--- config.mk ---
export PLATFORM = asap7
export DESIGN_NAME = ddr_tx
export DESIGN_NICKNAME = d
export VERILOG_FILES = /design/src/rtl/ddr_tx.sv
export SDC_FILE = /design/constraint.sdc
export NUM_CORES = 1
export LEC_CHECK = 0
export BUFFER_PORTS_ARGS = -buffer_cell BUFx2_ASAP7_75t_R
export CAP_MARGIN = 15
export CELL_PAD_IN_SITES_DETAIL_PLACEMENT = 2
export CELL_PAD_IN_SITES_GLOBAL_PLACEMENT = 2
export CORE_AREA = 1.2 1.2 11.2 11.4
export CORNER = TC
export CTS_CLUSTER_SIZE = 20
export DETAILED_ROUTE_END_ITERATION = 16
export DIE_AREA = 0 0 12.4 12.6
export PLACE_DENSITY = 0.92
export SYNTH_ARGS = -nofsm -noshare
export SYNTH_HDL_FRONTEND = slang
export SYNTH_SLANG_ARGS = --single-unit
--- constraint.sdc ---
# times in ps, capacitances in fF
create_clock -name i_sys_clk -period 488 [get_ports i_sys_clk]
set_input_delay 0 -clock i_sys_clk [delete_from_list [all_inputs] [get_ports i_sys_clk]]
set_output_delay 0 -clock i_sys_clk [all_outputs]
set_load 3 [all_outputs]
--- src/rtl/ddr_tx.sv ---
// rtl/ddr_tx.sv - HDR-DDR transmit serializer for the I3C controller data path
//
// Purpose: on SCL edge pulses, drives SDA with preamble bits, MSB-first data
// bytes, the two per-word parity bits, the CRC token and the 5-bit CRC value,
// as selected by the DDR CCC controller. Transmitted bytes are fed to the CRC
// block.
//
// Ports:
//   i_sys_clk               system clock
//   i_sys_rst               asynchronous active-low reset
//   i_sclgen_scl_pos_edge   one-cycle pulse per SCL rising edge
//   i_sclgen_scl_neg_edge   one-cycle pulse per SCL falling edge
//   i_ddrccc_tx_en          block enable
//   i_ddrccc_tx_mode        field to transmit (0..5 valid)
//   i_regf_tx_data          byte for SERIAL_BYTE
//   i_crc_value             CRC result for CRC_VALUE
//   o_sdahnd_tx_sda         serial bit to SDA handler
//   o_ddrccc_tx_mode_done   high while the final bit of the current mode is driven
//   o_crc_en                CRC block enable
//   o_crc_data_valid        one-cycle pulse, o_crc_data_out valid
//   o_crc_data_out          byte just loaded for transmission
//   o_crc_last_byte         one-cycle pulse, end of CRC frame
module ddr_tx (
  input  logic       i_sys_clk,
  input  logic       i_sys_rst,
  input  logic       i_sclgen_scl_pos_edge,
  input  logic       i_sclgen_scl_neg_edge,
  input  logic       i_ddrccc_tx_en,
  input  logic [3:0] i_ddrccc_tx_mode,
  input  logic [7:0] i_regf_tx_data,
  input  logic [4:0] i_crc_value,
  output logic       o_sdahnd_tx_sda,
  output logic       o_ddrccc_tx_mode_done,
  output logic       o_crc_en,
  output logic       o_crc_data_valid,
  output logic [7:0] o_crc_data_out,
  output logic       o_crc_last_byte
);

  localparam logic [3:0] PREAMBLE_ONE  = 4'd0;
  localparam logic [3:0] PREAMBLE_ZERO = 4'd1;
  localparam logic [3:0] SERIAL_BYTE   = 4'd2;
  localparam logic [3:0] PARITY        = 4'd3;
  localparam logic [3:0] CRC_TOKEN     = 4'd4;
  localparam logic [3:0] CRC_VALUE     = 4'd5;

  // Index of the final bit of each mode.
  function automatic logic [2:0] mode_last(input logic [3:0] m);
    case (m)
      SERIAL_BYTE: mode_last = 3'd7;
      PARITY:      mode_last = 3'd1;
      CRC_TOKEN:   mode_last = 3'd3;
      CRC_VALUE:   mode_last = 3'd4;
      default:     mode_last = 3'd0;
    endcase
  endfunction

  function automatic logic mode_ok(input logic [3:0] m);
    mode_ok = (m <= CRC_VALUE);
  endfunction

  logic        en_q, en_d;
  logic [3:0]  mode_q, mode_d;
  logic [7:0]  pay_q, pay_d;       // left-aligned shift register, bit 7 is on SDA
  logic [2:0]  cnt_q, cnt_d;
  logic        idx_q, idx_d;
  logic [15:0] w_q, w_d;
  logic        sda_q, sda_d;
  logic        done_q, done_d;
  logic        crc_en_q, crc_en_d;
  logic        valid_q, valid_d;
  logic [7:0]  cdata_q, cdata_d;
  logic        lastb_q, lastb_d;

  logic scl_edge, rise, ending, idx_nx;
  logic p1, p0;

  assign p1 = ^(w_q & 16'hAAAA);
  assign p0 = ~^(w_q & 16'h5555);

  always_comb begin
    en_d     = i_ddrccc_tx_en;
    mode_d   = mode_q;
    pay_d    = pay_q;
    cnt_d    = cnt_q;
    idx_d    = idx_q;
    w_d      = w_q;
    sda_d    = sda_q;
    done_d   = done_q;
    crc_en_d = crc_en_q;
    valid_d  = 1'b0;
    cdata_d  = cdata_q;
    lastb_d  = 1'b0;
    idx_nx   = idx_q;

    scl_edge = i_sclgen_scl_pos_edge | i_sclgen_scl_neg_edge;
    rise     = i_ddrccc_tx_en & ~en_q;
    // An unsupported mode has no bits to count, so any edge lets the
    // controller replace it.
    ending   = scl_edge & (~mode_ok(mode_q) | (cnt_q == mode_last(mode_q)));

    if (!i_ddrccc_tx_en) begin
      sda_d    = 1'b1;
      cnt_d    = 3'd0;
      idx_d    = 1'b0;
      done_d   = 1'b0;
      crc_en_d = 1'b0;
    end else if (rise || ending) begin
      // Completion effects of the mode that just ended (not on a fresh enable).
      if (!rise && mode_q == PARITY)    idx_nx   = 1'b0;
      if (!rise && mode_q == CRC_VALUE) crc_en_d = 1'b0;

      mode_d = i_ddrccc_tx_mode;
      cnt_d  = 3'd0;
      case (i_ddrccc_tx_mode)
        PREAMBLE_ONE:  pay_d = 8'h80;
        PREAMBLE_ZERO: pay_d = 8'h00;
        SERIAL_BYTE: begin
          pay_d = i_regf_tx_data;
          if (idx_nx) w_d[7:0]  = i_regf_tx_data;
          else        w_d[15:8] = i_regf_tx_data;
          idx_nx   = ~idx_nx;
          crc_en_d = 1'b1;
          valid_d  = 1'b1;
          cdata_d  = i_regf_tx_data;
        end
        PARITY:        pay_d = {p1, p0, 6'b0};
        CRC_TOKEN: begin
          pay_d   = 8'hC0;
          lastb_d = 1'b1;
        end
        CRC_VALUE:     pay_d = {i_crc_value, 3'b0};
        default:       pay_d = 8'hFF;
      endcase
      idx_d  = idx_nx;
      sda_d  = pay_d[7];
      done_d = mode_ok(i_ddrccc_tx_mode) && (mode_last(i_ddrccc_tx_mode) == 3'd0);
    end else if (scl_edge) begin
      cnt_d  = cnt_q + 3'd1;
      pay_d  = {pay_q[6:0], 1'b0};
      sda_d  = pay_d[7];
      done_d = (cnt_d == mode_last(mode_q));
    end
  end

  always_ff @(posedge i_sys_clk or negedge i_sys_rst) begin
    if (!i_sys_rst) begin
      en_q     <= 1'b0;
      mode_q   <= 4'd0;
      pay_q    <= 8'd0;
      cnt_q    <= 3'd0;
      idx_q    <= 1'b0;
      w_q      <= 16'd0;
      sda_q    <= 1'b1;
      done_q   <= 1'b0;
      crc_en_q <= 1'b0;
      valid_q  <= 1'b0;
      cdata_q  <= 8'd0;
      lastb_q  <= 1'b0;
    end else begin
      en_q     <= en_d;
      mode_q   <= mode_d;
      pay_q    <= pay_d;
      cnt_q    <= cnt_d;
      idx_q    <= idx_d;
      w_q      <= w_d;
      sda_q    <= sda_d;
      done_q   <= done_d;
      crc_en_q <= crc_en_d;
      valid_q  <= valid_d;
      cdata_q  <= cdata_d;
      lastb_q  <= lastb_d;
    end
  end

  assign o_sdahnd_tx_sda       = sda_q;
  assign o_ddrccc_tx_mode_done = done_q;
  assign o_crc_en              = crc_en_q;
  assign o_crc_data_valid      = valid_q;
  assign o_crc_data_out        = cdata_q;
  assign o_crc_last_byte       = lastb_q;

endmodule

--- asap7_excerpts/config.mk ---
# Excerpt of asap7/config.mk
# The design's config.mk overrides what is set with ?=.
export DONT_USE_CELLS          = *x1p*_ASAP7* *xp*_ASAP7*
export DONT_USE_CELLS          += SDF* ICG*
export PLACE_DENSITY ?= 0.60
export MIN_ROUTING_LAYER       ?= M2
export MIN_CLK_ROUTING_LAYER   ?= M4
export MAX_ROUTING_LAYER       ?= M7
--- asap7_excerpts/tech.lef ---
# Excerpt of asap7/lef/asap7_tech_1x_201209.lef
LAYER M2
  TYPE ROUTING ;
  DIRECTION HORIZONTAL ;
  WIDTH 0.018 ;
  PITCH 0.045 0.036 ;
END M2
LAYER M3
  TYPE ROUTING ;
  DIRECTION VERTICAL ;
  PITCH 0.036 ;
  WIDTH 0.018 ;
END M3
LAYER M4
  TYPE ROUTING ;
  DIRECTION HORIZONTAL ;
  PITCH 0.048 ;
  WIDTH 0.024 ;
END M4
LAYER M5
  TYPE ROUTING ;
  DIRECTION VERTICAL ;
  PITCH 0.048 ;
  WIDTH 0.024 ;
END M5
LAYER M6
  TYPE ROUTING ;
  DIRECTION HORIZONTAL ;
  PITCH 0.064 ;
  WIDTH 0.032 ;
END M6
LAYER M7
  TYPE ROUTING ;
  DIRECTION VERTICAL ;
  PITCH 0.064 ;
  WIDTH 0.032 ;
  TYPE ROUTING ;
  DIRECTION VERTICAL ;
END M7
# Excerpt of asap7/lef/asap7sc7p5t_28_R_1x_220121a.lef
SITE asap7sc7p5t
  CLASS CORE ;
  SIZE 0.054 BY 0.270 ;
END asap7sc7p5t
--- asap7_excerpts/setRC.tcl ---
# Excerpt of asap7/setRC.tcl
# kohm/um and fF/um, for estimates until the routed wires are extracted.
set_layer_rc -layer M2 -resistance 4.62311E-02 -capacitance 1.84542E-01
set_layer_rc -layer M3 -resistance 3.63251E-02 -capacitance 1.53955E-01
set_layer_rc -layer M4 -resistance 2.03083E-02 -capacitance 1.89434E-01
set_layer_rc -layer M5 -resistance 1.93005E-02 -capacitance 1.71593E-01
set_layer_rc -layer M6 -resistance 1.18619E-02 -capacitance 1.76146E-01
set_layer_rc -layer M7 -resistance 1.25311E-02 -capacitance 1.47030E-01
set_wire_rc -signal -resistance 3.23151E-02 -capacitance 1.73323E-01
set_wire_rc -clock -resistance 5.13971E-02 -capacitance 1.44549E-01
--- asap7_excerpts/cells.lib ---
/* An excerpt, not the whole library; the values are those that the flow read. Cells: for some kinds
   of gate, the type with the most instances after synthesis (run 1). It also covers part of the
   worst setup path after synthesis (run 1). Delay tables are given for some arcs of that path, cut
   to the rows and columns near its slews and loads. Where several tables fit an arc's edges, the
   slowest sets its delay; tables that set no delay on this path are left out. All files have the
   units and conditions of the first. Other cells, attributes and tables are omitted. */
/* asap7/lib/NLDM/asap7sc7p5t_AO_RVT_TT_nldm_211120.lib.gz */
library (asap7sc7p5t_AO_RVT_TT_nldm_211120) {
  delay_model : table_lookup;
  capacitive_load_unit (1,ff);
  leakage_power_unit : "1pW";
  time_unit : "1ps";
  voltage_unit : "1V";
  nom_temperature : 25;
  nom_voltage : 0.7;
  operating_conditions (PVT_0P7V_25C) {
    process : 1;
    temperature : 25;
    voltage : 0.7;
  }
  lu_table_template (delay_template_7x7_x1) {
    variable_1 : input_net_transition;
    variable_2 : total_output_net_capacitance;
  }
  cell (AO211x2_ASAP7_75t_R) {
    area : 0.23328;
    pin (Y) {
      direction : output;
      function : "(A1 * A2) + (B) + (C)";
      timing () {
        related_pin : "B";
        timing_sense : positive_unate;
        timing_type : combinational;
        when : "(A1 * !A2 * !C)";
        cell_fall (delay_template_7x7_x1) {
          index_1 ("10, 20, 40");
          index_2 ("1.44, 2.88, 5.76");
          values ( \
            "24.9436, 28.4097, 34.1446", \
            "27.4409, 30.8965, 36.6378", \
            "31.7855, 35.3094, 41.164" \
          );
        }
      }
    }
    pin (A1) {
      direction : input;
      capacitance : 0.904652;
    }
    pin (A2) {
      direction : input;
      capacitance : 0.85239;
    }
    pin (B) {
      direction : input;
      capacitance : 0.820134;
    }
    pin (C) {
      direction : input;
      capacitance : 0.859869;
    }
  }
  cell (AO21x1_ASAP7_75t_R) {
    area : 0.08748;
    leakage_power () {
      value : 121.333;
    }
    pin (Y) {
      direction : output;
      function : "(A1 * A2) + (B)";
    }
    pin (A1) {
      direction : input;
      capacitance : 0.556025;
    }
    pin (A2) {
      direction : input;
      capacitance : 0.57002;
    }
    pin (B) {
      direction : input;
      capacitance : 0.570737;
    }
  }
}
/* asap7/lib/NLDM/asap7sc7p5t_INVBUF_RVT_TT_nldm_220122.lib.gz */
library (asap7sc7p5t_INVBUF_RVT_TT_nldm_211120) {
  lu_table_template (delay_template_7x7_x1) {
    variable_1 : input_net_transition;
    variable_2 : total_output_net_capacitance;
  }
  cell (BUFx12f_ASAP7_75t_R) {
    area : 0.26244;
    pin (Y) {
      direction : output;
      function : "A";
      timing () {
        related_pin : "A";
        timing_sense : positive_unate;
        timing_type : combinational;
        cell_fall (delay_template_7x7_x1) {
          index_1 ("10, 20");
          index_2 ("5.76, 11.52");
          values ( \
            "18.1214, 20.4883", \
            "21.6225, 23.9807" \
          );
        }
      }
    }
    pin (A) {
      direction : input;
      capacitance : 2.34288;
    }
  }
  cell (INVx1_ASAP7_75t_R) {
    area : 0.04374;
    leakage_power () {
      value : 51.1588;
    }
    pin (Y) {
      direction : output;
      function : "!A";
    }
    pin (A) {
      direction : input;
      capacitance : 0.619928;
    }
  }
}
/* asap7/lib/NLDM/asap7sc7p5t_SEQ_RVT_TT_nldm_220123.lib */
library (asap7sc7p5t_SEQ_RVT_TT_nldm_220123) {
  lu_table_template (delay_template_7x7) {
    variable_1 : input_net_transition;
    variable_2 : total_output_net_capacitance;
  }
  cell (DFFASRHQNx1_ASAP7_75t_R) {
    area : 0.37908;
    leakage_power () {
      value : 288.555;
    }
    pin (QN) {
      direction : output;
      function : "IQN";
      timing () {
        related_pin : "CLK";
        timing_sense : non_unate;
        timing_type : rising_edge;
        cell_fall (delay_template_7x7) {
          index_1 ("5, 10, 20");
          index_2 ("5.76, 11.52");
          values ( \
            "80.6453, 102.26", \
            "82.3745, 103.994", \
            "85.7377, 107.359" \
          );
        }
      }
    }
    pin (CLK) {
      direction : input;
      capacitance : 0.462899;
    }
    pin (D) {
      direction : input;
      capacitance : 0.561679;
    }
    pin (RESETN) {
      direction : input;
      capacitance : 0.73979;
    }
    pin (SETN) {
      direction : input;
      capacitance : 1.07945;
    }
    ff (IQN,IQNN) {
      clear : "!SETN";
      clocked_on : "CLK";
      next_state : "!D";
      preset : "!RESETN";
    }
  }
}
/* asap7/lib/NLDM/asap7sc7p5t_SIMPLE_RVT_TT_nldm_211120.lib.gz */
library (asap7sc7p5t_SIMPLE_RVT_TT_nldm_211120) {
  lu_table_template (delay_template_7x7_x1) {
    variable_1 : input_net_transition;
    variable_2 : total_output_net_capacitance;
  }
  cell (NOR3x1_ASAP7_75t_R) {
    area : 0.16038;
    pin (Y) {
      direction : output;
      function : "(!A * !B * !C)";
      timing () {
        related_pin : "B";
        timing_sense : negative_unate;
        timing_type : combinational;
        cell_fall (delay_template_7x7_x1) {
          index_1 ("20, 40, 80");
          index_2 ("1.44, 2.88, 5.76");
          values ( \
            "18.0565, 22.9259, 32.4768", \
            "23.8804, 29.8955, 39.6592", \
            "32.2377, 39.9332, 52.6489" \
          );
        }
      }
    }
    pin (A) {
      direction : input;
      capacitance : 1.31584;
    }
    pin (B) {
      direction : input;
      capacitance : 1.27821;
    }
    pin (C) {
      direction : input;
      capacitance : 1.2352;
    }
  }
}
# == Word level (Yosys, flattened, before mapping) ==
# Cells that the tools add are included.
# word_totals
ff_bits,45
latchBits,0
ramBits,0
romBits,0
in_bits,22
out_inout_bits,13
wordCells,88
n_memories,0
# op_classes
addsub,1
n_mul,0
n_div,0
magnitude_cmp,2
eq_ne,14
n_shift,0
n_mux,35
bitwise_logic,7
n_reduce_logical,16
# ops
op,n
$pmux 8 s6,1
$mux 3,8
$pmux 3 s4,2
$mux 1,22
$eq 4x2->1 const B,4
$eq 4x3->1 const B,4
$reduce_xnor 16->1,1
$reduce_xor 16->1,1
$mux 7,2
$le 4x3->1 const B,2
$reduce_and 4->1,2
$eq 3x3->1,2
$ne 3x1->1 const B,2
$reduce_and 2->1,3
$eq 4x1->1 const B,1
$logic_not 4->1,1
$add 3x1->3 const B,1
$logic_and 1x1->1,3
$logic_not 3->1,1
$not 1->1,3
$reduce_and 3->1,1
$and 1x1->1,2
$ne 2x1->1 const B,1
$or 1x1->1,2
3 further kinds,3

# == Depth between registers and ports, before layout ==
# Gate-level depths: netlist (run 1).
# depth
ltp_word,12
ltp_mapped,11
mapped_depth_nobuf,9

# == Worst setup path before layout (run 1) ==
# OpenSTA, ideal clock, no wires.
# synth_path
kind,register to register
from,register mode_q[2]
to,register w_q[5]
setup_ps,18.8
t_arrival_ps,343.8
t_required_ps,469.2
setup_slack_ps,125.4
stages_incl_launch_ff,12
path_buffers,2
synth_period_minus_slack_ps,362.6
path_cell_list,DFFASRHQNx1 -> INVx2 -> AND4x2 -> NOR3x1 -> AO211x2 -> AO21x2 -> OR2x6 -> BUFx12f -> INVx11 -> BUFx12f -> AND3x1 -> AO21x2
# synth_between
elab_chain_len,7
elab_cells_between_ends,16
classes_between,order compare (1); eq/ne (5); mux (4); bitwise (3); reduce/logical (3)
# synth_rtl
element,line,rtl
"start, declared",63,"logic [3:0] mode_q, mode_d;"
"start signal, assigned",162,mode_q <= mode_d;
"$eq 4x3->1, or another cell as far along",49,case (m)
$pmux 3 s4,49,
$eq 3x3->1,100,ending = scl_edge & (~mode_ok(mode_q) | (cnt_q == mode_last(mode_q)));
$or 1x1->1,100,
$and 1x1->1,100,
$logic_or 1x1->1,108,end else if (rise || ending) begin
$reduce_and 4->1 (no line) *,n/a,
"end signal, assigned",166,w_q <= w_d;
"end, declared",67,"logic [15:0] w_q, w_d;"
# Mark *: on every way between the ends. The rest lies on a longest branch, timed or not. The select of a mux whose other input is x is not followed.
# A chain may end at the register's enable or synchronous reset.

# == Worst setup path in the final report (run 1) ==
# layout_path
from,register mode_q[2]
to,register w_q[6]
# The elaborated chain is that of the path after synthesis.

# == Use of the excerpt's cells after synthesis (run 1) ==
# synth_cells_by_type
cell,n,total_area_um2
DFFASRHQNx1,45,17.059
INVx1,34,1.487
AO21x1,27,2.362
BUFx12f,2,0.525
AO211x2,1,0.233
NOR3x1,1,0.160
other types (34),153,17.204
total,263,39.031

# == Cell delays on the worst setup path before layout (run 1) ==
# OpenSTA, ideal clock, no wires.
# synth_launch
kind,register to register
launch_clock_arrival_ps,0.0
# synth_path_arcs
cell,arc,edges,input_slew_ps,fanout,output_load_fF,arc_delay_ps
DFFASRHQNx1,CLK -> QN,rise -> fall,0.0,8,5.79,79.0
INVx2,A -> Y,fall -> rise,56.6,3,1.62,17.8
AND4x2,D -> Y,rise -> rise,20.3,3,2.74,42.7
NOR3x1,B -> Y,rise -> fall,23.3,2,1.70,19.9
AO211x2,B -> Y,fall -> fall,24.0,4,2.64,31.2
AO21x2,A1 -> Y,fall -> fall,14.9,8,5.16,35.3
OR2x6,B -> Y,fall -> fall,23.9,1,2.34,30.2
BUFx12f,A -> Y,fall -> fall,10.9,9,10.90,20.6
INVx11,A -> Y,fall -> rise,11.8,9,8.11,9.6
BUFx12f,A -> Y,rise -> rise,10.7,10,7.65,18.0
AND3x1,B -> Y,rise -> rise,10.9,1,0.57,23.5
AO21x2,B -> Y,rise -> rise,11.9,1,0.56,16.1
# synth_capture
t_arrival_ps,343.8
t_required_ps,469.2
setup_slack_ps,125.4

==> run_results.csv, run 1 <==
group,metric,value,unit
sta,post-route-period-util,0.785,
layout,layout-drive-gt1-share,0.408,
layout,syn_to_final_growth,24.6,%
sta,fmax,2610,MHz
clock_network,insertion_delay,58,ps
worst_setup_path,crit_slowest_cell,"DFFASRHQNx1",
global_routing,grt_overflow,0,
logic_synthesis,ys_types,40,
worst_setup_path,worst-path-max-fanout,18,
floorplan,core_area,99.3,um2
pwr,total_power,0.496,mW
pwr,p_per_area,10200,nW/um2
pwr,power_frac_comb,0.513,
pwr,p_sw,0.185,mW
logic_synthesis,syn_area,39.0,um2
clock_network,cts_resized,0,
detailed_routing,routed_wl,1060,um
logic_synthesis,synth.most_common_cell,"DFFASRHQNx1",
clock_network,htree_levels,2,
clock_network,worst_setup_hold_path_clk_slew,43,ps
global_routing,grt_pass1_vias,3040,
logic_synthesis,seq_area_frac_synth,0.437,
worst_setup_path,end_kind,"flip-flop",
hold_path,hp-class,"primary input to flip-flop",
logic_synthesis,synthDominantCellAreaShare,0.437,
detailed_routing,vias,3039,
floorplan,chipHeight,12.6,um
place,port_buffers,34,
worst_setup_path,max_stage_delay,96,ps
floorplan,fp.dieArea,156,um2
detailed_routing,remaining_drc_errors,0,
worst_setup_path,crit_required,532,ps
layout,fillerInstances,672,
clock_network,cts_buffers,5,
place,place_inst,404,
worst_setup_path,crit_type,"flip-flop to flip-flop",
clock_network,clock-sinks,45,
global_routing,grt_pass1_wl,1670,um
detailed_routing,vias_per_cell,6.62,
sta,fin_skew,5.43,ps
layout,antennaDiodeCount,0,
detailed_routing,ant_nets,0,
pwr,internal_power,0.311,mW
worst_setup_path,cp-start-kind,"flip-flop",
sta,holdWs,3.49,ps
clock_network,clockRootBuffer,"BUFx2",
worst_setup_path,arrival,427,ps
layout,fin_util,0.490,
sta,finalHoldViolCount,0,
layout,layout.nets,406,
pwr,power_frac_seq,0.356,
clock_network,clockBufferDepth,2,
pwr,power_leakage,33.3,nW
pwr,ir_drop,2.37,mV
clock_network,cts_setup_buffers,0,
sta,max_slew.worst_pin.slew,205,ps
pwr,swShare,0.373,
global_routing,grt_max_degree,45,
outcome,status,"finished clean",
worst_setup_path,cp_top_family,"compound AO/OA/AOI/OAI gates",
floorplan,ios,35,
layout,finalNonFillerCells,459,
logic_synthesis,ys_async_sr_fraction,1.00,
layout,final_area,48.6,um2
sta,slew_headroom,0.358,
floorplan,row_count,37,
worst_setup_path,crit_chain,"INVx2 > AND4x2 > OA21x2 > AO211x2 > AO21x2 > OR2x6 > INVx11 > NAND2x2 > AO21x2",
logic_synthesis,synth_commonest_cells,"DFFASRHQNx1 (45), INVx1 (34), AO21x1 (27)",
place,placedInstanceArea,44.4,um2
global_routing,grt_usage,0.0850,
detailed_routing,avgRoutedWirePerCell,2.30,um
logic_synthesis,synthCells,263,
logic_synthesis,synth_top_flop_cell,"DFFASRHQNx1",
worst_setup_path,path_buf_inv,2,
logic_synthesis,yosys-top-cells-area,"DFFASRHQNx1 (44%), XNOR2x2 (8.2%), AO21x1 (6.1%), AND3x1 (3.8%), INVx1 (3.8%)",
clock_network,cts_tree,"done",
sta,setup-violations-final,0,
floorplan,start_util,0.393,
flow_run,cap_violations,0,
place,post-place-ws,122,ps
detailed_routing,drtIter0Drc,74,
sta,grt_setup_unrepaired,"no",
sta,fin_crit,383,ps
sta,setup_slack,105,ps
sta,setup_tns,0,ps
place,dp_hpwl,661,um
logic_synthesis,synth_largest_area_cell,"DFFASRHQNx1",
worst_setup_path,cpMostUsedCell,"AO21x2",
sta,final_max_slew_viol_count,0,
logic_synthesis,synth_seq_cells,45,
place,gp_congestion,0.551,
detailed_routing,drt_pass1_iterations,4,
pwr,pwr-share-clk,0.132,
logic_synthesis,syn_area_per_cell,0.148,um2
floorplan,die_w,12.4,um
logic_synthesis,yosysWarnings,1,
==> registers in the layout, summed over array words and instances, names as in the netlist, 3 cells and up <==
name,count
w_q,16
o_crc_data_out,8
pay_q,7
mode_q,4
cnt_q,3
==> final timing paths <==
kind                                  startpoint                                end  slack [ps]  cells after the start
min reg2reg                 pay_q[5]$_DFFE_PN0P_               pay_q[5]$_DFFE_PN0P_          55                      1
max reg2reg                mode_q[2]$_DFFE_PN0P_                 w_q[6]$_DFFE_PN0P_         105                      9
max in group asynchronous              i_sys_rst              mode_q[0]$_DFFE_PN0P_         370                      7
min in group asynchronous              i_sys_rst        o_sdahnd_tx_sda$_DFFE_PN1P_          16                      7
min                        i_sclgen_scl_pos_edge  o_ddrccc_tx_mode_done$_DFFE_PN0P_           3                      4
max                        mode_q[2]$_DFFE_PN0P_                 w_q[6]$_DFFE_PN0P_         105                      9
==> layout by cell type, fill, tap and decap left out, drive strengths merged, types with 2 or more instances in the layout <==
master / instances
TIEHI: 45
AOI211: 3
AND3: 17
OA21: 11
AO21: 37
AND2: 16
AO221: 4
AO32: 3
OR3: 3
OAI21: 4
OA211: 2
DFFASRHQN: 45
OR5: 2
NOR2: 16
BUF: 88
OR4: 3
AND4: 5
NAND2: 8
INV: 38
AOI22: 5
XNOR2: 20
XOR2: 2
==> per-layer routing <==
metal | GRT usage | part of all wire | up-vias | wire length, um
M7 | 0 | 0 | - | 0
M6 | 0 | 0 | 0 | 0
M5 | 0.0208 | 0.024 | 0 | 25
M4 | 0.0204 | 0.078 | 31 | 82
M3 | 0.191 | 0.55 | 182 | 583
M2 | 0.178 | 0.35 | 1743 | 365
M1 | - | - | 1083 | -
==> repair_timing <==
action	CTS	global route
endpoints found under the hold margin	84	1
hold buffers	46	1
setup endpoints to repair	0	0
==> power groups by stage <==
stage	combinational, mW	sequential, mW	clock (mW)
final	0.254	0.176	0.0653
after global routing	0.265	0.179	0.0691
after CTS	0.251	0.176	0.0652
after detailed placement	0.236	0.180	0
after global placement	0.233	0.178	0
after floorplan	0.205	0.173	0
==> tightest hold or removal path, delay by kind of cell <==
kind / cells / cell delay, ps
AOI/OAI and AO/OA: 1 / 25
and+or+nand+nor: 2 / 43
buffers and inverters: 1 / 15
==> logic make-up (layout without fill, tap and decap cells) <==
group / Yosys count / in the layout / synth area share
DFF: 45 / 45 / 0.437
AOI/OAI and AO/OA: 74 / 74 / 0.211
other: 1 / 45 / 0.00112
xor gates and xnor gates: 22 / 22 / 0.0908
and+or+nand+nor: 73 / 73 / 0.183
buffers and inverters: 48 / 126 / 0.0777
==> final cells by class <==
type / count / area [um2] / area share
clock buffer: 7 / 0.744 / 0.0153
clock inverter: 1 / 0.102 / 0.00210
inverter: 37 / 1.81 / 0.0372
multi-input combinational: 169 / 18.9 / 0.388
sequential: 45 / 17.1 / 0.351
tap: 74 / 2.16 / 0.0444
tie: 45 / 1.97 / 0.0405
timing repair buffer: 81 / 5.90 / 0.121
No activity file was read; power rests on OpenSTA's default activity.
==> run 2: changes to the inputs <==
==> config.mk (replaced) <==
export PLATFORM = asap7
export DESIGN_NAME = ddr_tx
export DESIGN_NICKNAME = d
export VERILOG_FILES = /design/src/rtl/ddr_tx.sv
export SDC_FILE = /design/constraint.sdc
export NUM_CORES = 1
export LEC_CHECK = 0
export ABC_AREA = 1
export BUFFER_PORTS_ARGS = -buffer_cell BUFx2_ASAP7_75t_R
export CAP_MARGIN = 15
export CELL_PAD_IN_SITES_DETAIL_PLACEMENT = 2
export CELL_PAD_IN_SITES_GLOBAL_PLACEMENT = 2
export CORE_AREA = 1.2 1.2 12.5 12.7
export CORNER = TC
export CTS_CLUSTER_SIZE = 20
export DETAILED_ROUTE_END_ITERATION = 16
export DIE_AREA = 0 0 13.7 13.9
export PLACE_DENSITY = 0.88
export SYNTH_ARGS = -nofsm -noshare
export SYNTH_HDL_FRONTEND = slang
export SYNTH_SLANG_ARGS = --single-unit
==> constraint.sdc (replaced) <==
# times in ps, capacitances in fF
create_clock -name i_sys_clk -period 340 [get_ports i_sys_clk]
set_input_delay 0 -clock i_sys_clk [delete_from_list [all_inputs] [get_ports i_sys_clk]]
set_output_delay 0 -clock i_sys_clk [all_outputs]
set_load 3 [all_outputs]
==> run_results.csv, run 2 <==
group,metric,value,unit
outcome,status,"complete, but fails checks",
outcome,violations,"hold timing, setup timing",
pwr,ir_drop,6.43,mV
worst_setup_path,arrival,391,ps
logic_synthesis,synthDominantCellAreaShare,0.382,
hold_path,hold-path-endpoint,"mode_q[0]$_DFFE_PN0P_",
logic_synthesis,synth_largest_area_cell,"DFFASRHQNx1",
hold_path,hold_path_startpoint,"i_ddrccc_tx_mode[0]",
logic_synthesis,ys_async_sr_fraction,1.00,
sta,final_max_slew_viol_count,0,
detailed_routing,drtIter0Drc,41,
worst_setup_path,cp_top_family,"simple AND/OR/NAND/NOR gates",
floorplan,row_count,42,
logic_synthesis,yosys-top-cells-area,"DFFASRHQNx1 (38%), NAND2x1 (8.6%), OAI21x1 (8.3%), XOR2x2 (7.2%), NAND3x1 (6.5%)",
sta,fin_crit,347,ps
floorplan,ios,35,
floorplan,fp.dieArea,190,um2
clock_network,cts_buffers,5,
clock_network,htree_levels,2,
floorplan,die_w,13.7,um
logic_synthesis,syn_area_per_cell,0.141,um2
logic_synthesis,seq_area_frac_synth,0.382,
layout,final_area,59.7,um2
sta,setup_slack,-7.22,ps
global_routing,grt_pass1_vias,3426,
detailed_routing,ant_nets,0,
worst_setup_path,crit_chain,"BUFx3 > NAND3x2 > BUFx6f > NAND3x2 > NAND2x2 > NOR2x1 > AOI21x1 > NOR2x1 > BUFx6f > NOR2x1 > AO21x1",
logic_synthesis,synth.most_common_cell,"INVx1",
worst_setup_path,crit_required,384,ps
sta,fin_skew,6.11,ps
floorplan,core_area,127,um2
global_routing,grt_overflow,0,
place,dp_hpwl,793,um
layout,syn_to_final_growth,33.6,%
pwr,power_leakage,44.7,nW
layout,largest_reg_flops,16,
detailed_routing,dr_wl_m3,683,um
clock_network,clockBufferDepth,2,
detailed_routing,wl_m2,430,um
layout,final_common_cell,"BUFx2",
logic_synthesis,synth_commonest_cells,"INVx1 (54), DFFASRHQNx1 (45), NAND2x1 (44)",
place,placedInstanceArea,53.7,um2
worst_setup_path,reg2reg_from,"mode_q[3]$_DFFE_PN0P_",
place,port_buffers,34,
global_routing,grt_usage,0.0776,
detailed_routing,wl_m4,61,um
worst_setup_path,crit_type,"flip-flop to flip-flop",
global_routing,grt_pass1_wl,1870,um
sta,grt_setup_unrepaired,"yes",
place,post-place-ws,-10.1,ps
clock_network,clock-sinks,45,
detailed_routing,routed_wl,1210,um
clock_network,clockRootBuffer,"BUFx4",
worst_setup_path,reg2reg_slack,-7,ps
layout,most-common-layout-cells,"BUFx2 (70), INVx1 (54), DFFASRHQNx1 (45), TIEHIx1 (45), NAND2x1 (41)",
worst_setup_path,r2r_cells,11,
sta,post-route-period-util,1.02,
worst_setup_path,cpMostUsedCell,"NOR2x1",
worst_setup_path,crit_slowest_cell,"DFFASRHQNx1",
detailed_routing,avgRoutedWirePerCell,2.18,um
flow_run,cap_violations,0,
hold_path,min_path_cells,4,
worst_setup_path,regToRegEndpoint,"mode_q[3]$_DFFE_PN0P_",
sta,max_slew.worst_pin.slew,176,ps
sta,finalHoldViolCount,1,
detailed_routing,remaining_drc_errors,0,
layout,regMostFlops,"w_q",
worst_setup_path,worst-path-max-fanout,9,
worst_setup_path,cp-start-kind,"flip-flop",
layout,antennaDiodeCount,0,
detailed_routing,drt_pass1_iterations,3,
sta,slew_headroom,0.451,
logic_synthesis,synth_top_flop_cell,"DFFASRHQNx1",
layout,layout-drive-gt1-share,0.392,
worst_setup_path,path_buf_inv,3,
floorplan,start_util,0.351,
logic_synthesis,yosysWarnings,1,
detailed_routing,vias,3341,
detailed_routing,vias_per_cell,6.04,
hold_path,hp-class,"primary input to flip-flop",
logic_synthesis,ys_types,35,
worst_setup_path,max_stage_delay,80,ps
place,place_inst,495,
layout,layout.nets,490,
sta,setup-violations-final,16,
logic_synthesis,synthCells,318,
global_routing,grt_max_degree,36,
place,gp_congestion,0.558,
clock_network,insertion_delay,60,ps
sta,fmax,2880,MHz
sta,holdWs,-0.215,ps
clock_network,worst_setup_hold_path_clk_slew,30,ps
pwr,total_power,0.922,mW
layout,finalNonFillerCells,553,
clock_network,cts_tree,"done",
logic_synthesis,synth_seq_cells,45,
floorplan,chipHeight,13.9,um
worst_setup_path,end_kind,"flip-flop",
pwr,p_per_area,15400,nW/um2
logic_synthesis,syn_area,44.7,um2
-- run 2: cell count changes in the layout (fill, tap and decap cells not counted), moves of 13 or more --
cell / before / now
BUFx3: 0 / 28
AO21x1: 27 / 12
XNOR2x2: 20 / 1
XOR2x2: 1 / 20
OAI21x1: 4 / 32
NAND2x1: 7 / 41
INVx1: 34 / 54
BUFx6f: 0 / 13
AND3x1: 17 / 4
BUFx2: 86 / 70
-- run 2: worst reg2reg max path: stages (launching register included) --
cell and delay, ps:
DFFASRHQNx1 80, BUFx3 37, NAND3x2 19, BUFx6f 20, NAND3x2 11, NAND2x2 14
NOR2x1 13, AOI21x1 35, NOR2x1 39, BUFx6f 34, NOR2x1 13, AO21x1 18
-- run 2: worst max-delay path by stage --
stage / slack, ps / depth (start not counted) / start / end
2_1_floorplan: -17 / 9 / mode_q[1]$_DFFE_PN0P_ / o_crc_data_out[3]$_DFFE_PN0P_
3_3_place_gp: -4 / 11 / mode_q[3]$_DFFE_PN0P_ / w_q[7]$_DFFE_PN0P_
3_5_place_dp: -10 / 11 / mode_q[3]$_DFFE_PN0P_ / w_q[7]$_DFFE_PN0P_
4_1_cts: 0.4 / 11 / mode_q[3]$_DFFE_PN0P_ / w_q[1]$_DFFE_PN0P_
5_1_grt: -19 / 11 / mode_q[3]$_DFFE_PN0P_ / mode_q[1]$_DFFE_PN0P_
6_report: -7 / 11 / mode_q[3]$_DFFE_PN0P_ / mode_q[3]$_DFFE_PN0P_
-- run 2: final cells by class --
type,instances,area [um2]
fill,822,67.7
multi-input combinational,198,24.7
sequential,45,17.1
timing repair buffer,113,9.97
inverter,60,2.74
tap,84,2.45
tie,45,1.97
clock buffer,6,0.714
clock inverter,2,0.146
-- run 2: per-layer routing --
layer	vias to the layer above	track usage	part of all wire
M1	1246	-	-
M4	30	0.0149	0.050
M3	139	0.181	0.57
M2	1926	0.158	0.36
M7	-	0	0
M6	0	0	0
M5	0	0.0180	0.027
-- run 2: report_power, final --
group	internal (mW)	switching [mW]
combinational	0.277	0.296
sequential	0.212	0.0393
clock	0.0416	0.0570
total	0.530	0.393
-- run 2: what timing repair did --
action,4_1_cts,5_1_grt
setup endpoints to repair,28,35
pin swaps,4,11
gates cloned,1,1
hold endpoints to repair,81,1
hold buffers,35,1
gates resized for setup,3,18
setup buffers,6,7
-- run 2: logic make-up (layout without fill, tap and decap cells) --
family / Yosys count / count (layout) / synth area share
simple gates: 108 / 108 / 0.261
buf+inv: 74 / 181 / 0.100
compound gates: 69 / 69 / 0.181
flops: 45 / 45 / 0.382
xor+xnor: 21 / 21 / 0.0753
other cells: 1 / 45 / 0.000978
-- run 2: metrics by stage --
stage / TNS (ps) / util
after floorplan: -292 / -
after global placement: -9.55 / 0.422
after detailed placement: -97.9 / 0.422
after CTS: 0 / 0.455
after global routing: -374 / 0.469
final: -42.0 / 0.469
==> run 3: changes to the inputs <==
==> constraint.sdc (replaced) <==
# times in ps, capacitances in fF
create_clock -name i_sys_clk -period 340 [get_ports i_sys_clk]
set_input_delay 17 -clock i_sys_clk [delete_from_list [all_inputs] [get_ports i_sys_clk]]
set_output_delay 17 -clock i_sys_clk [all_outputs]
set_load 2 [all_outputs]
==> run_results.csv, run 3 (synthesized netlist as in run 2, its figures left out) <==
group,metric,value,unit
global_routing,busiest_layer,"M3",
sta,grt_setup_unrepaired,"yes",
sta,fmax,2810,MHz
floorplan,chipHeight,13.9,um
outcome,violations,"setup timing",
worst_setup_path,cp_top_family,"simple AND/OR/NAND/NOR gates",
place,dp_hpwl,793,um
floorplan,core_area,127,um2
clock_network,cts_tree,"done",
worst_setup_path,crit_type,"flip-flop to flip-flop",
worst_setup_path,path_buf_inv,3,
global_routing,grt_max_degree,46,
global_routing,grt_overflow,0,
hold_path,hold-path-endpoint,"w_q[12]$_DFFE_PN0P_",
pwr,power_leakage,42.3,nW
sta,max_slew.worst_pin.slew,229,ps
worst_setup_path,crit_chain,"BUFx3 > INVx3 > NOR2x2 > NAND2x2 > NAND3x1 > NAND2x1 > NOR2x1 > AOI21x1 > NOR3x2 > BUFx12f > NAND3x1 > NAND2x1",
sta,post-route-period-util,1.05,
place,placedInstanceArea,53.7,um2
detailed_routing,ant_nets,0,
sta,setup-violations-final,33,
global_routing,grt_pass1_wl,1710,um
sta,fin_skew,4.37,ps
worst_setup_path,worst-path-max-fanout,10,
sta,holdWs,2.71,ps
sta,finalHoldViolCount,0,
hold_path,hp-class,"primary input to flip-flop",
detailed_routing,vias_per_cell,6.03,
clock_network,worst_setup_hold_path_clk_slew,31,ps
layout,layout.nets,475,
layout,syn_to_final_growth,29.9,%
detailed_routing,avgRoutedWirePerCell,2.19,um
worst_setup_path,reg2reg_slack,-16,ps
worst_setup_path,regToRegEndpoint,"w_q[8]$_DFFE_PN0P_",
floorplan,ios,35,
layout,layout-drive-gt1-share,0.368,
detailed_routing,remaining_drc_errors,0,
detailed_routing,vias,3245,
clock_network,clockRootBuffer,"BUFx4",
clock_network,clockBufferDepth,2,
floorplan,fp.dieArea,190,um2
global_routing,grtUsagem3,0.159,
layout,antennaDiodeCount,0,
floorplan,start_util,0.351,
place,port_buffers,34,
sta,setup_slack,-16.0,ps
layout,fin_util,0.456,
worst_setup_path,r2r_cells,12,
layout,final_common_cell,"BUFx2",
pwr,p_per_area,15400,nW/um2
worst_setup_path,reg2reg_from,"mode_q[3]$_DFFE_PN0P_",
global_routing,grt_util_m2,0.142,
place,gp_congestion,0.565,
flow_run,cap_violations,0,
hold_path,hold_path_startpoint,"i_regf_tx_data[4]",
clock_network,insertion_delay,60,ps
clock_network,clock-sinks,45,
place,post-place-ws,-3.88,ps
global_routing,grt_usage,0.0694,
clock_network,cts_buffers,5,
outcome,status,"complete, but fails checks",
layout,largest_reg_flops,16,
layout,regMostFlops,"w_q",
global_routing,grt_use_m4,0.0161,
hold_path,min_path_cells,4,
worst_setup_path,arrival,410,ps
worst_setup_path,crit_required,394,ps
global_routing,grt_pass1_vias,3318,
detailed_routing,drt_pass1_iterations,3,
worst_setup_path,crit_slowest_cell,"DFFASRHQNx1",
layout,most-common-layout-cells,"BUFx2 (57), INVx1 (54), DFFASRHQNx1 (45), TIEHIx1 (45), NAND2x1 (42)",
worst_setup_path,end_kind,"flip-flop",
detailed_routing,drtIter0Drc,34,
worst_setup_path,cp-start-kind,"flip-flop",
pwr,total_power,0.896,mW
worst_setup_path,max_stage_delay,67,ps
floorplan,die_w,13.7,um
clock_network,htree_levels,2,
sta,final_max_slew_viol_count,0,
layout,final_area,58.1,um2
floorplan,row_count,42,
sta,slew_headroom,0.284,
pwr,ir_drop,6.67,mV
detailed_routing,routed_wl,1180,um
sta,fin_crit,356,ps
-- run 3: worst max-delay path by stage --
| stage | from | end | slack [ps] | depth (start not counted) |
|---|---|---|---|---|
| 2_1_floorplan | mode_q[1]$_DFFE_PN0P_ | o_crc_data_out[3]$_DFFE_PN0P_ | -17 | 9 |
| 3_3_place_gp | mode_q[3]$_DFFE_PN0P_ | o_crc_data_out[3]$_DFFE_PN0P_ | 5 | 11 |
| 3_5_place_dp | mode_q[3]$_DFFE_PN0P_ | w_q[8]$_DFFE_PN0P_ | -4 | 11 |
| 4_1_cts | mode_q[1]$_DFFE_PN0P_ | w_q[1]$_DFFE_PN0P_ | -2 | 12 |
| 5_1_grt | mode_q[3]$_DFFE_PN0P_ | w_q[8]$_DFFE_PN0P_ | -22 | 12 |
| 6_report | mode_q[3]$_DFFE_PN0P_ | w_q[8]$_DFFE_PN0P_ | -16 | 12 |
-- run 3: per-stage QoR --
step | setup TNS [ps] | instances
after detailed placement | -9.79 | 494
after global routing | -511 | 538
after global placement | 0 | 494
after floorplan | -292 | 362
final | -207 | 538
after CTS | -7.05 | 526
-- run 3: layer usage --
layer  share of wire  wire [um]  up-vias
M5             0.025         30        0
M6                 0          0        0
M1                 -          -     1216
M2              0.37        431     1862
M7                 0          0        -
M3              0.56        662      135
M4             0.047         56       32
-- run 3: area by class of cell --
class,count,area (um2)
well taps,84,2.45
fillers,808,69.3
clock buffers,5,0.510
inverters,60,2.74
flip-flops and latches,45,17.1
repair buffers,98,8.62
multi-input cells,198,24.5
clock inverters,3,0.262
tie cells,45,1.97
-- run 3: repair_timing --
action                                  CTS  global route
setup buffers                             2            10
cloned                                    0             2
pin swaps                                 3             8
hold endpoints to repair                 58             0
hold buffers                             22             0
endpoints found under the setup margin   23            32
gates resized for setup                   1            13
-- run 3: worst min-delay path: cells and delay by family --
kind                   cells  cell delay (ps)
buffers and inverters      2               38
AND/OR/NAND/NOR            2               26
-- run 3: power breakdown --
group          internal, mW  switching (mW)  leakage (nW)  total, mW
logic                 0.268           0.289          34.1      0.557
registers             0.212          0.0372          7.31      0.249
clock network        0.0314          0.0586         0.904     0.0900
total                 0.511           0.385          42.3      0.896
